<file path="config.mk">
export PLATFORM = asap7
export DESIGN_NAME = camera_downsampler
export DESIGN_NICKNAME = d
export VERILOG_FILES = /design/src/rtl/camera_downsampler.sv
export SDC_FILE = /design/constraint.sdc
export NUM_CORES = 1
export LEC_CHECK = 0
export ABC_AREA = 1
export BUFFER_PORTS_ARGS = -buffer_cell BUFx2_ASAP7_75t_R
export CORE_ASPECT_RATIO = 0.5
export CORE_UTILIZATION = 50
export CORNER = TC
export DETAILED_ROUTE_END_ITERATION = 6
export GPL_TIMING_DRIVEN = 0
export HOLD_SLACK_MARGIN = 6.0
export PLACE_DENSITY_LB_ADDON = 0.12
export SYNTH_ARGS = -nofsm -noshare
export SYNTH_HDL_FRONTEND = slang
export SYNTH_SLANG_ARGS = --single-unit
export TNS_END_PERCENT = 100
</file>
<file path="constraint.sdc">
# times in ps, capacitances in fF
create_clock -name CLOCK -period 360 [get_ports CLOCK]
set_clock_uncertainty 10 [all_clocks]
set_input_delay 72 -clock CLOCK [delete_from_list [all_inputs] [get_ports CLOCK]]
set_output_delay 72 -clock CLOCK [all_outputs]
set_load 2 [all_outputs]
</file>
<file path="src/rtl/camera_downsampler.sv">
// Capture front end between the OV7670 pixel bus and the frame buffer:
// frame alignment, byte pairing, format conversion, decimation and bounded writes.
module camera_downsampler #(
  parameter int WIDTH   = 176,
  parameter int HEIGHT  = 144,
  parameter int ADDR_W  = 15,
  parameter int X_DECIM = 1,
  parameter int Y_DECIM = 1
) (
  input  logic              CLOCK,
  input  logic              RESET,
  input  logic              VSYNC,
  input  logic              HREF,
  input  logic              DATA_VALID,
  input  logic [7:0]        CAM_DATA,
  input  logic [1:0]        MODE,
  output logic              W_EN,
  output logic [ADDR_W-1:0] W_ADDR,
  output logic [7:0]        W_DATA,
  output logic              FRAME_DONE,
  output logic              OVERFLOW,
  output logic              BUSY
);

  // Output counters carry one extra bit so they can sit past the frame bounds.
  localparam int CW = ADDR_W + 1;
  localparam int DW = 4;
  localparam logic [CW-1:0]     WIDTH_C  = CW'(WIDTH);
  localparam logic [CW-1:0]     HEIGHT_C = CW'(HEIGHT);
  localparam logic [ADDR_W-1:0] STRIDE   = ADDR_W'(WIDTH);
  localparam logic [DW-1:0]     XD_LAST  = DW'(X_DECIM - 1);
  localparam logic [DW-1:0]     YD_LAST  = DW'(Y_DECIM - 1);

  typedef enum logic [1:0] {
    WAIT_VS = 2'd0,
    VBLANK  = 2'd1,
    ACTIVE  = 2'd2
  } state_t;

  function automatic logic [7:0] format_pixel(input logic [1:0] mode,
                                              input logic [7:0] b0,
                                              input logic [7:0] b1);
    logic [7:0] pix;
    case (mode)
      2'd0:    pix = {b0[7:5], b0[2:0], b1[4:3]};
      2'd1:    pix = b0;
      2'd2:    pix = b0;
      2'd3:    pix = {b1[4:3], b0[2:0], b0[7:5]};
      default: pix = b0;
    endcase
    return pix;
  endfunction

  state_t            state_r;
  logic              href_r;
  logic              phase_r;
  logic [7:0]        b0_r;
  logic [1:0]        mode_r;
  logic [DW-1:0]     xd_r;
  logic [DW-1:0]     yd_r;
  logic [CW-1:0]     x_out_r;
  logic [CW-1:0]     y_out_r;
  logic [ADDR_W-1:0] row_base_r;
  logic              line_kept_r;

  logic              byte_s;
  logic              href_fall_s;
  logic              keep_s;
  logic              in_bounds_s;
  logic [7:0]        pixel_s;

  // Byte qualification, line-end detection and keep/bounds decisions.
  always_comb begin
    byte_s      = HREF && DATA_VALID;
    href_fall_s = !HREF && href_r;
    keep_s      = (xd_r == DW'(0)) && (yd_r == DW'(0));
    in_bounds_s = (x_out_r < WIDTH_C) && (y_out_r < HEIGHT_C);
    pixel_s     = format_pixel(mode_r, b0_r, CAM_DATA);
  end

  // Frame state machine, capture datapath and registered write port.
  always_ff @(posedge CLOCK) begin
    if (RESET) begin
      state_r     <= WAIT_VS;
      href_r      <= 1'b0;
      phase_r     <= 1'b0;
      b0_r        <= 8'd0;
      mode_r      <= 2'd0;
      xd_r        <= DW'(0);
      yd_r        <= DW'(0);
      x_out_r     <= CW'(0);
      y_out_r     <= CW'(0);
      row_base_r  <= ADDR_W'(0);
      line_kept_r <= 1'b0;
      W_EN        <= 1'b0;
      W_ADDR      <= ADDR_W'(0);
      W_DATA      <= 8'd0;
      FRAME_DONE  <= 1'b0;
      OVERFLOW    <= 1'b0;
      BUSY        <= 1'b0;
    end else begin
      href_r     <= HREF;
      W_EN       <= 1'b0;
      FRAME_DONE <= 1'b0;
      case (state_r)
        WAIT_VS: begin
          BUSY <= 1'b0;
          if (VSYNC) begin
            state_r <= VBLANK;
          end else begin
            state_r <= WAIT_VS;
          end
        end
        VBLANK: begin
          if (!VSYNC) begin
            state_r     <= ACTIVE;
            BUSY        <= 1'b1;
            mode_r      <= MODE;
            phase_r     <= 1'b0;
            xd_r        <= DW'(0);
            yd_r        <= DW'(0);
            x_out_r     <= CW'(0);
            y_out_r     <= CW'(0);
            row_base_r  <= ADDR_W'(0);
            line_kept_r <= 1'b0;
            OVERFLOW    <= 1'b0;
          end else begin
            state_r <= VBLANK;
            BUSY    <= 1'b0;
          end
        end
        ACTIVE: begin
          // Line end closes the row even when VSYNC rises in the same cycle.
          if (href_fall_s) begin
            phase_r     <= 1'b0;
            x_out_r     <= CW'(0);
            xd_r        <= DW'(0);
            line_kept_r <= 1'b0;
            yd_r        <= (yd_r == YD_LAST) ? DW'(0) : yd_r + DW'(1);
            if ((yd_r == DW'(0)) && line_kept_r) begin
              row_base_r <= row_base_r + STRIDE;
              if (y_out_r != {CW{1'b1}}) begin
                y_out_r <= y_out_r + CW'(1);
              end else begin
                y_out_r <= y_out_r;
              end
            end else begin
              row_base_r <= row_base_r;
            end
          end else if (byte_s) begin
            phase_r <= ~phase_r;
            if (!phase_r) begin
              b0_r <= CAM_DATA;
            end else begin
              xd_r <= (xd_r == XD_LAST) ? DW'(0) : xd_r + DW'(1);
              if (keep_s) begin
                line_kept_r <= 1'b1;
                if (x_out_r != {CW{1'b1}}) begin
                  x_out_r <= x_out_r + CW'(1);
                end else begin
                  x_out_r <= x_out_r;
                end
                if (in_bounds_s) begin
                  W_EN   <= 1'b1;
                  W_ADDR <= row_base_r + x_out_r[ADDR_W-1:0];
                  W_DATA <= pixel_s;
                end else begin
                  OVERFLOW <= 1'b1;
                end
              end else begin
                line_kept_r <= line_kept_r;
              end
            end
          end else begin
            phase_r <= phase_r;
          end
          if (VSYNC) begin
            state_r    <= VBLANK;
            BUSY       <= 1'b0;
            FRAME_DONE <= 1'b1;
          end else begin
            state_r <= ACTIVE;
            BUSY    <= 1'b1;
          end
        end
        default: begin
          state_r <= WAIT_VS;
          BUSY    <= 1'b0;
        end
      endcase
    end
  end

endmodule
</file>
==> run summary, run 1 <==
Unrepaired setup endpoints after global routing = false
Slowest-stage cell, CP = DFFHQNx1
Hold Vio Cnt, Final = 0
Routability cong. = 0.562
Endpoints failing setup = 0
Setup slack, reg-to-reg = 12 ps
Post-Synthesis Cells = 740
Hold Path Class = input pin to flop
Final core occ = 0.549
Die area = 231 um^2
Fin crit period = 348 ps
Pins Over Slew Limit = 0
Measured slew at the worst slew-check pin = 98.1 ps
Crit. End Element = flop
CTS tree = done
Via count = 5999
CTS max path bufs = 2
Detail Placement HPWL = 1300 um
P&R area growth vs syn = 8.35%
Outcome = finished, final reports clean
Final period util = 0.966
Crit path max fanout = 9
Global-route usage over all layers = 0.0913
Diode count = 0
Critical Path Start Type = flop
Yosys cell types = 33
Vias per cell = 6.94
Levels on crit path = 10
Worst r2r dst = y_out_r[8]
Chip Height = 11.3 um
Ys Warns = 1
Mean post-synth cell area = 0.116 um^2
Pin count of the biggest net entering global routing = 16
IO Pins = 42
Synth Cell Area = 85.9 um^2
Row cnt = 34
Post-Syn Nets = 755
Synth area leaders = DFFHQNx1 32%, NAND2x1 10%, NOR2x1 8.6%
Worst R2R Start = state_r[1]
Max-Cap Viols = 0
NumNets Final = 806
CP delay by family, top = buffers and inverters
CTS root buf = BUFx4
Sequential area share after synthesis = 0.316
Total Power = 0.583 mW
Final hold slack = 13.1 ps
Rel. slew slack = 0.693
Peak supply drop = 0.00265 V
Total wire length = 1680 um
DR iter-0 viols = 128
Htree depth = 3
Origin of the worst setup path = state_r[1]
Post-CTS Setup Bufs = 0
Total grt overflow = 0
CTS sink cnt = 93
Die X = 20.5 um
Routed WL per cell = 1.94 um
WS Path Type = flop to flop
Total CTS buffers = 9
Critical Path AT = 390 ps
Leading area contributor after synthesis = DFFHQNx1
Vias in the first global route = 5457
Ys async rst share = 0
PwrDens = 6260 nW/um^2
Crit-path max cell delay = 71 ps
Post-synth top flop = DFFHQNx1
DRC = 0
Fmax = 2870 MHz
Crit path buffers/inverters = 4
Cell Chain, Critical Path = INVx2 > OR3x2 > OA21x2 > INVx3 > NAND2x2 > INVx4 > OAI21x1 > INVx3 > NAND2x1 > AOI21x1
Crit path capture = y_out_r[8]
1st-pass router iterations = 4
Synth Register Bits = 93
Leakage power = 88.4 nW
IO buf count = 40
Reg clk slew, reported paths = 28 ps
Synth top area share = 0.316
Clock Latency Late Sink = 68 ps
Antenna Nets Post-Route = 0
Count leader, synth = INVx1
Share of layout cells above drive strength 1 = 0.235
CP required = 402 ps
Core area = 170 um^2
Worst Reg-to-Reg Cells = 10
First-pass GRT wire length = 2680 um
Most used cell, CP = INVx3
Initial Util = 0.507
Synth top cells by count = 115 x INVx1, 100 x NAND2x1, 93 x DFFHQNx1
kinds of logic (layout without fill, tap and decap cells):
logic type	Yosys count	count (layout)	synth area share
AOI/OAI and AO/OA	172	172	0.220
DFF	93	93	0.316
xor gates and xnor gates	25	25	0.0467
adders and majority gates	3	3	0.00458
buffers and inverters	143	199	0.0843
and+or+nand+nor	304	304	0.329
state kept, by name (all words and copies together), names as in the netlist:
name         flops
BUSY             1
FRAME_DONE       1
OVERFLOW         1
W_ADDR          15
W_DATA           8
W_EN             1
b0_r             8
href_r           1
line_kept_r      1
mode_r           2
phase_r          1
row_base_r      11
state_r          2
x_out_r         16
xd_r             4
y_out_r         16
yd_r             4
layer usage:
| metal | vias up | GRT usage | wire (um) |
|---|---|---|---|
| M6 | 0 | 0 | 0 |
| M5 | 0 | 0.0140 | 21 |
| M4 | 25 | 0.0243 | 113 |
| M1 | 2481 | - | - |
| M3 | 222 | 0.164 | 718 |
| M2 | 3271 | 0.241 | 822 |
| M7 | - | 0 | 0 |
metrics by stage:
| step | setup TNS, ps | worst slack, ps | std cells | area, um^2 |
|---|---|---|---|---|
| 2_1_floorplan | 0 | 45.0 | 740 | 85.9 |
| 3_3_place_gp | -36.2 | -5.76 | 848 | 90.8 |
| 3_5_place_dp | -17.9 | -3.57 | 848 | 90.8 |
| 4_1_cts | 0 | 11.3 | 864 | 93.0 |
| 5_1_grt | 0 | 0.691 | 864 | 93.1 |
| 6_report | 0 | 12.2 | 864 | 93.1 |
final cells by class:
type | instances | area (um^2)
timing repair buffer | 40 | 2.92
fill | 978 | 76.4
clock inverter | 2 | 0.204
inverter | 120 | 5.38
buffer | 23 | 1.88
tap | 68 | 1.98
clock buffer | 14 | 2.00
sequential | 93 | 27.1
multi-input combinational | 504 | 51.6
layout by cell type (no fill, tap or decap), types with 9 or more instances in the layout:
cell type  Yosys  layout
AOI21x1       55      55
OAI21x1       26      26
XOR2x2        21      21
INVx1        115     115
AND2x2        32      32
DFFHQNx1      93      93
NAND3x1       10      10
OA211x2       14      14
OA21x2        22      22
NOR2x1        84      83
BUFx2         19      59
NAND2x1      100     100
AND4x1        11      11
OR3x1         15      15
AND3x1        35      35
BUFx4          0       9
AO21x1        45      45
power by group:
group,total [mW],internal [mW],switching [mW]
clock,0.220,0.110,0.111
sequential,0.311,0.308,0.00279
combinational,0.0521,0.0179,0.0341
repair_timing:
action | CTS | global route
endpoints found under the setup margin | 0 | 10
resized for setup | 0 | 2
hold buffers | 0 | 0
worst min-delay path by stage:
| stage | start | end | slack [ps] | cells after the start |
|---|---|---|---|---|
| after floorplan | OVERFLOW | OVERFLOW | 42 | 1 |
| after global placement | OVERFLOW | OVERFLOW | 44 | 1 |
| after detailed placement | OVERFLOW | OVERFLOW | 44 | 1 |
| after CTS | VSYNC | FRAME_DONE | 12 | 2 |
| after global routing | MODE[1] | mode_r[1] | 8 | 2 |
| final | VSYNC | FRAME_DONE | 13 | 2 |
Power figures use the tool's default switching activity.
==> run 2: changes to the inputs <==
Settings changed: GPL_TIMING_DRIVEN 0 to default, PLACE_DENSITY_LB_ADDON 0.12 to 0.3.
==> run 2 against run 1 <==
  * Clock power decreased by 19%
  * Final cell count decreased by 0.46%
  * Die area unchanged
  * Largest power group unchanged
  * Maximum frequency increased by 5.5%
  * Highest routed layer unchanged
  * Sequential share of layout area increased by 0.19 points
==> run summary, run 2 (same netlist as run 1, synthesis figures left out) <==
NumNets Final = 802 (-0.50%)
Peak supply drop = 0.00243 V (-8.1%)
CTS sink cnt = 93 (unchanged)
Row cnt = 34 (unchanged)
Vias in the first global route = 5417 (-0.73%)
Biggest regs = x_out_r x16, y_out_r x16, W_ADDR x15
Share of layout cells above drive strength 1 = 0.230 (-0.00513)
Outcome = finished, final reports clean
Post-CTS Setup Bufs = 0 (unchanged)
Via count = 5913 (-1.4%)
Total Power = 0.540 mW (-7.3%)
CP required = 405 ps (+3 ps)
Worst R2R Start = y_out_r[0]
M3 wire length = 694 um (-3.3%)
Crit path max fanout = 14 (+5)
# hold bufs at CTS = 0 (unchanged)
Vias per cell = 6.88 (-0.98%)
Diode count = 0 (unchanged)
Rel. slew slack = 0.675 (-0.0183)
CTS tree = done
Critical Path Start Type = flop
Pins Over Slew Limit = 0 (unchanged)
Layout filler cell count = 923 (-5.6%)
CTS root buf = BUFx4
Reg clk slew, reported paths = 28 ps (about the same)
Post_cts resized = 0 (unchanged)
Final period util = 0.916 (-0.0501)
Detail Placement HPWL = 1160 um (-10%)
HP Start = VSYNC
Htree depth = 3 (unchanged)
Hold Path Class = input pin to flop
Leakage power = 88.1 nW (-0.40%)
Pin count of the biggest net entering global routing = 44 (+28)
Clock Latency Late Sink = 66 ps (about the same)
Endpoints failing setup = 0 (unchanged)
IO buf count = 41 (+2.5%)
Fin crit period = 330 ps (-18.1 ps)
Unrepaired setup endpoints after global routing = false
Hold Vio Cnt, Final = 0 (unchanged)
Total wire length = 1530 um (-8.7%)
Total grt overflow = 0 (unchanged)
Routability cong. = 0.584 (+4.0%)
IO Pins = 42 (unchanged)
CTS max path bufs = 2 (unchanged)
Wl on M2 = 703 um (-14%)
1st-pass router iterations = 4 (unchanged)
Initial Util = 0.507 (unchanged)
Most frequent cells in the layout = 115 x INVx1, 100 x NAND2x1, 93 x DFFHQNx1, 84 x NOR2x1, 55 x AOI21x1
Fmax = 3030 MHz (+5.5%)
Max-Cap Viols = 0 (unchanged)
Chip Height = 11.3 um (unchanged)
Die X = 20.5 um (unchanged)
Core area = 170 um^2 (unchanged)
Origin of the worst setup path = y_out_r[0]
Crit. End Element = flop
Total CTS buffers = 9 (unchanged)
Global-route usage over all layers = 0.0835 (-0.00783)
Die area = 231 um^2 (unchanged)
Final TNS setup = 0 ps (unchanged)
P&R area growth vs syn = 7.65%
Most common cell after layout, fill and taps aside = INVx1
Antenna Nets Post-Route = 0 (unchanged)
DRC = 0 (unchanged)
First-pass GRT wire length = 2520 um (-6.0%)
WS Path Type = flop to flop
Routed WL per cell = 1.78 um (-8.2%)
WL M4 = 103 um (-8.8%)
DR iter-0 viols = 150 (+17%)
Measured slew at the worst slew-check pin = 104 ps (+5.84 ps)
PwrDens = 5840 nW/um^2 (-6.7%)
Critical Path AT = 375 ps (-15 ps)
[run 2: per-layer routing]
| layer | share of wire | GRT usage |
|---|---|---|
| M7 | 0 | 0 |
| M6 | 0 | 0 |
| M4 | 0.067 | 0.0194 |
| M5 | 0.019 | 0.0158 |
| M2 | 0.46 | 0.212 |
| M3 | 0.45 | 0.158 |
[run 2: metrics by stage]
step	setup slack [ps]	instance area [um^2]	std cells	utilization	hold slack [ps]
final	30.2	92.5	860	0.546	14.4
after detailed placement	12.2	90.8	844	0.536	44.0
after floorplan	45.0	85.9	740	-	42.0
after CTS	29.5	92.5	860	0.546	12.3
after global routing	18.6	92.5	860	0.546	11.2
after global placement	14.1	90.8	844	0.536	43.8
[run 2: cell type report]
class                   instances  area [um^2]  share of cell area
repair buffers                 59         4.80              0.0519
inverters                     120         5.37              0.0580
flip-flops and latches         93         27.1               0.293
well taps                      68         1.98              0.0214
multi-input cells             504         51.6               0.557
clock buffers                  14         1.50              0.0162
clock inverters                 2        0.175             0.00189
[run 2: worst max-delay path: stages, from the launching register on]
cell	delay [ps]
DFFHQNx1	69
NOR2x1	23
INVx1	15
OR2x2	30
NOR3x2	27
NAND3x1	33
OAI21x1	26
BUFx3	41
AND2x2	30
NOR2x1	11
[run 2: power breakdown]
group / internal, mW / total [mW] / switching [mW]
clock network: 0.0752 / 0.179 / 0.104
logic: 0.0180 / 0.0498 / 0.0317
registers: 0.308 / 0.312 / 0.00379
[run 2: worst paths after layout]
kind                      to  slack (ps)  cells after the start
setup / recovery  y_out_r[2]          30                      9
hold / removal    FRAME_DONE          14                      2
setup reg to reg  y_out_r[2]          30                      9
hold reg to reg     OVERFLOW          43                      1
==> run 3: changes to the inputs <==
Settings changed: CORE_UTILIZATION 50 to 61.
==> run 3 against run 2 <==
  * Non-clock buffer count grew 3
  * Critical path type unchanged
  * Cell area is 0.20% higher
  * Global-route usage up 1.4 points
  * Sequential cell count stayed put
  * Total power up 3.6%
  * Count of clock-buffer cells in the layout shrank 1
  * Via count rose by 3.8%
  * Clock power increased by 11%
  * Highest routed layer unchanged
  * Final cell count shrank 0.70%
  * Sequential power hardly changed
==> run summary, run 3 (same netlist as run 1, synthesis figures left out) <==
Rel. slew slack = 0.680 (+0.00511)
Fin crit period = 337 ps (+6.90 ps)
Total wire length = 1530 um (+0.13%)
Global-route usage over all layers = 0.0978 (+0.0143)
Crit path max fanout = 13 (-1)
Hold Vio Cnt, Final = 0 (unchanged)
Crit. End Element = flop
Total CTS buffers = 9 (unchanged)
Die area = 195 um^2 (-16%)
Peak supply drop = 0.00211 V (-13%)
Biggest regs = x_out_r x16, y_out_r x16, W_ADDR x15
Post-route design area = 92.7 um^2 (+0.20%)
IO buf count = 41 (unchanged)
Endpoints failing setup = 0 (unchanged)
Routability cong. = 0.563 (-3.6%)
Detail Placement HPWL = 1180 um (+1.6%)
Final TNS setup = 0 ps (unchanged)
Final period util = 0.935 (+0.0192)
Core area = 136 um^2 (-20%)
P&R area growth vs syn = 7.87%
Max-Cap Viols = 0 (unchanged)
Chip Height = 10.4 um (-7.8%)
CTS root buf = BUFx4
Placement Cell Area = 90.8 um^2 (about the same)
Die X = 18.8 um (-8.5%)
Critical Path Start Type = flop
Via count = 6136 (+3.8%)
PwrDens = 6040 nW/um^2 (+3.4%)
Hold Path Class = input pin to flop
Pins Over Slew Limit = 0 (unchanged)
Row cnt = 30 (-12%)
CTS sink cnt = 93 (unchanged)
Critical Path AT = 382 ps (+7 ps)
Vias in the first global route = 5526 (+2.0%)
Final core occ = 0.684 (+0.138)
CTS max path bufs = 2 (unchanged)
Initial Util = 0.634 (+0.127)
Setup slack after layout = 23.3 ps (-6.90 ps)
First-pass GRT wire length = 2500 um (-0.91%)
Place WS = 8.82 ps (-3.42 ps)
IO Pins = 42 (unchanged)
Htree depth = 3 (unchanged)
DR iter-0 viols = 145 (-3.3%)
Clock Latency Late Sink = 66 ps (about the same)
1st-pass router iterations = 4 (unchanged)
DRC = 0 (unchanged)
Vias per cell = 7.19 (+4.5%)
Fmax = 2970 MHz (-2.0%)
Total grt overflow = 0 (unchanged)
WS Path Type = flop to flop
Diode count = 0 (unchanged)
Layout filler cell count = 737 (-20%)
Most common cell after layout, fill and taps aside = INVx1
Antenna Nets Post-Route = 0 (unchanged)
CP required = 405 ps (about the same)
Reg clk slew, reported paths = 27 ps (about the same)
Routed WL per cell = 1.80 um (+0.83%)
NumNets Final = 805 (+0.37%)
Most frequent cells in the layout = 115 x INVx1, 100 x NAND2x1, 93 x DFFHQNx1, 84 x NOR2x1, 55 x AOI21x1
Pin count of the biggest net entering global routing = 30 (-32%)
Post_cts resized = 0 (unchanged)
# hold bufs at CTS = 0 (unchanged)
Share of layout cells above drive strength 1 = 0.232 (+0.00194)
CTS tree = done
Final hold slack = 14.2 ps (-0.163 ps)
Unrepaired setup endpoints after global routing = false
Total Power = 0.560 mW (+3.6%)
Post-CTS Setup Bufs = 0 (unchanged)
Measured slew at the worst slew-check pin = 102 ps (-1.63 ps)
Outcome = finished, final reports clean
Placed Cells = 839 (-0.59%)
Leakage power = 88.9 nW (+0.93%)
Post-Layout Cell Count = 854 (-0.70%)
## run 3: worst max-delay path, cell delays in order (launching register included)
cell	delay, ps
DFFHQNx1	69
NOR2x1	24
INVx1	16
OR2x2	32
NOR3x2	27
NAND3x1	35
OAI21x1	29
BUFx3	43
AND2x2	29
NOR2x1	11
## run 3: power by group
| group | internal, mW | switching (mW) | total (mW) |
|---|---|---|---|
| registers | 0.308 | 0.00382 | 0.312 |
| clock network | 0.0944 | 0.104 | 0.198 |
| logic | 0.0183 | 0.0320 | 0.0503 |
## run 3: final cells by class
type,count,area (um^2),area share
sequential,93,27.1,0.293
clock buffer,13,1.75,0.0189
tap,60,1.75,0.0189
multi-input combinational,504,51.6,0.556
clock inverter,2,0.146,0.00157
inverter,120,5.37,0.0579
timing repair buffer,62,5.00,0.0539
## run 3: path summary, 6_finish.rpt
check	from	end	slack (ps)	cells past startpoint
min reg2reg	OVERFLOW	OVERFLOW	46	1
min	RESET	xd_r[1]	14	2
max	y_out_r[0]	y_out_r[1]	23	9
max reg2reg	y_out_r[0]	y_out_r[1]	23	9
## run 3: per-layer routing
layer / wire (um) / vias to the layer above / share of wire / track usage
M7: 0 / - / 0 / 0
M6: 0 / 0 / 0 / 0
M5: 25 / 0 / 0.016 / 0.0178
M4: 140 / 28 / 0.091 / 0.0229
M3: 708 / 316 / 0.46 / 0.189
M2: 658 / 3314 / 0.43 / 0.245
M1: - / 2478 / - / -
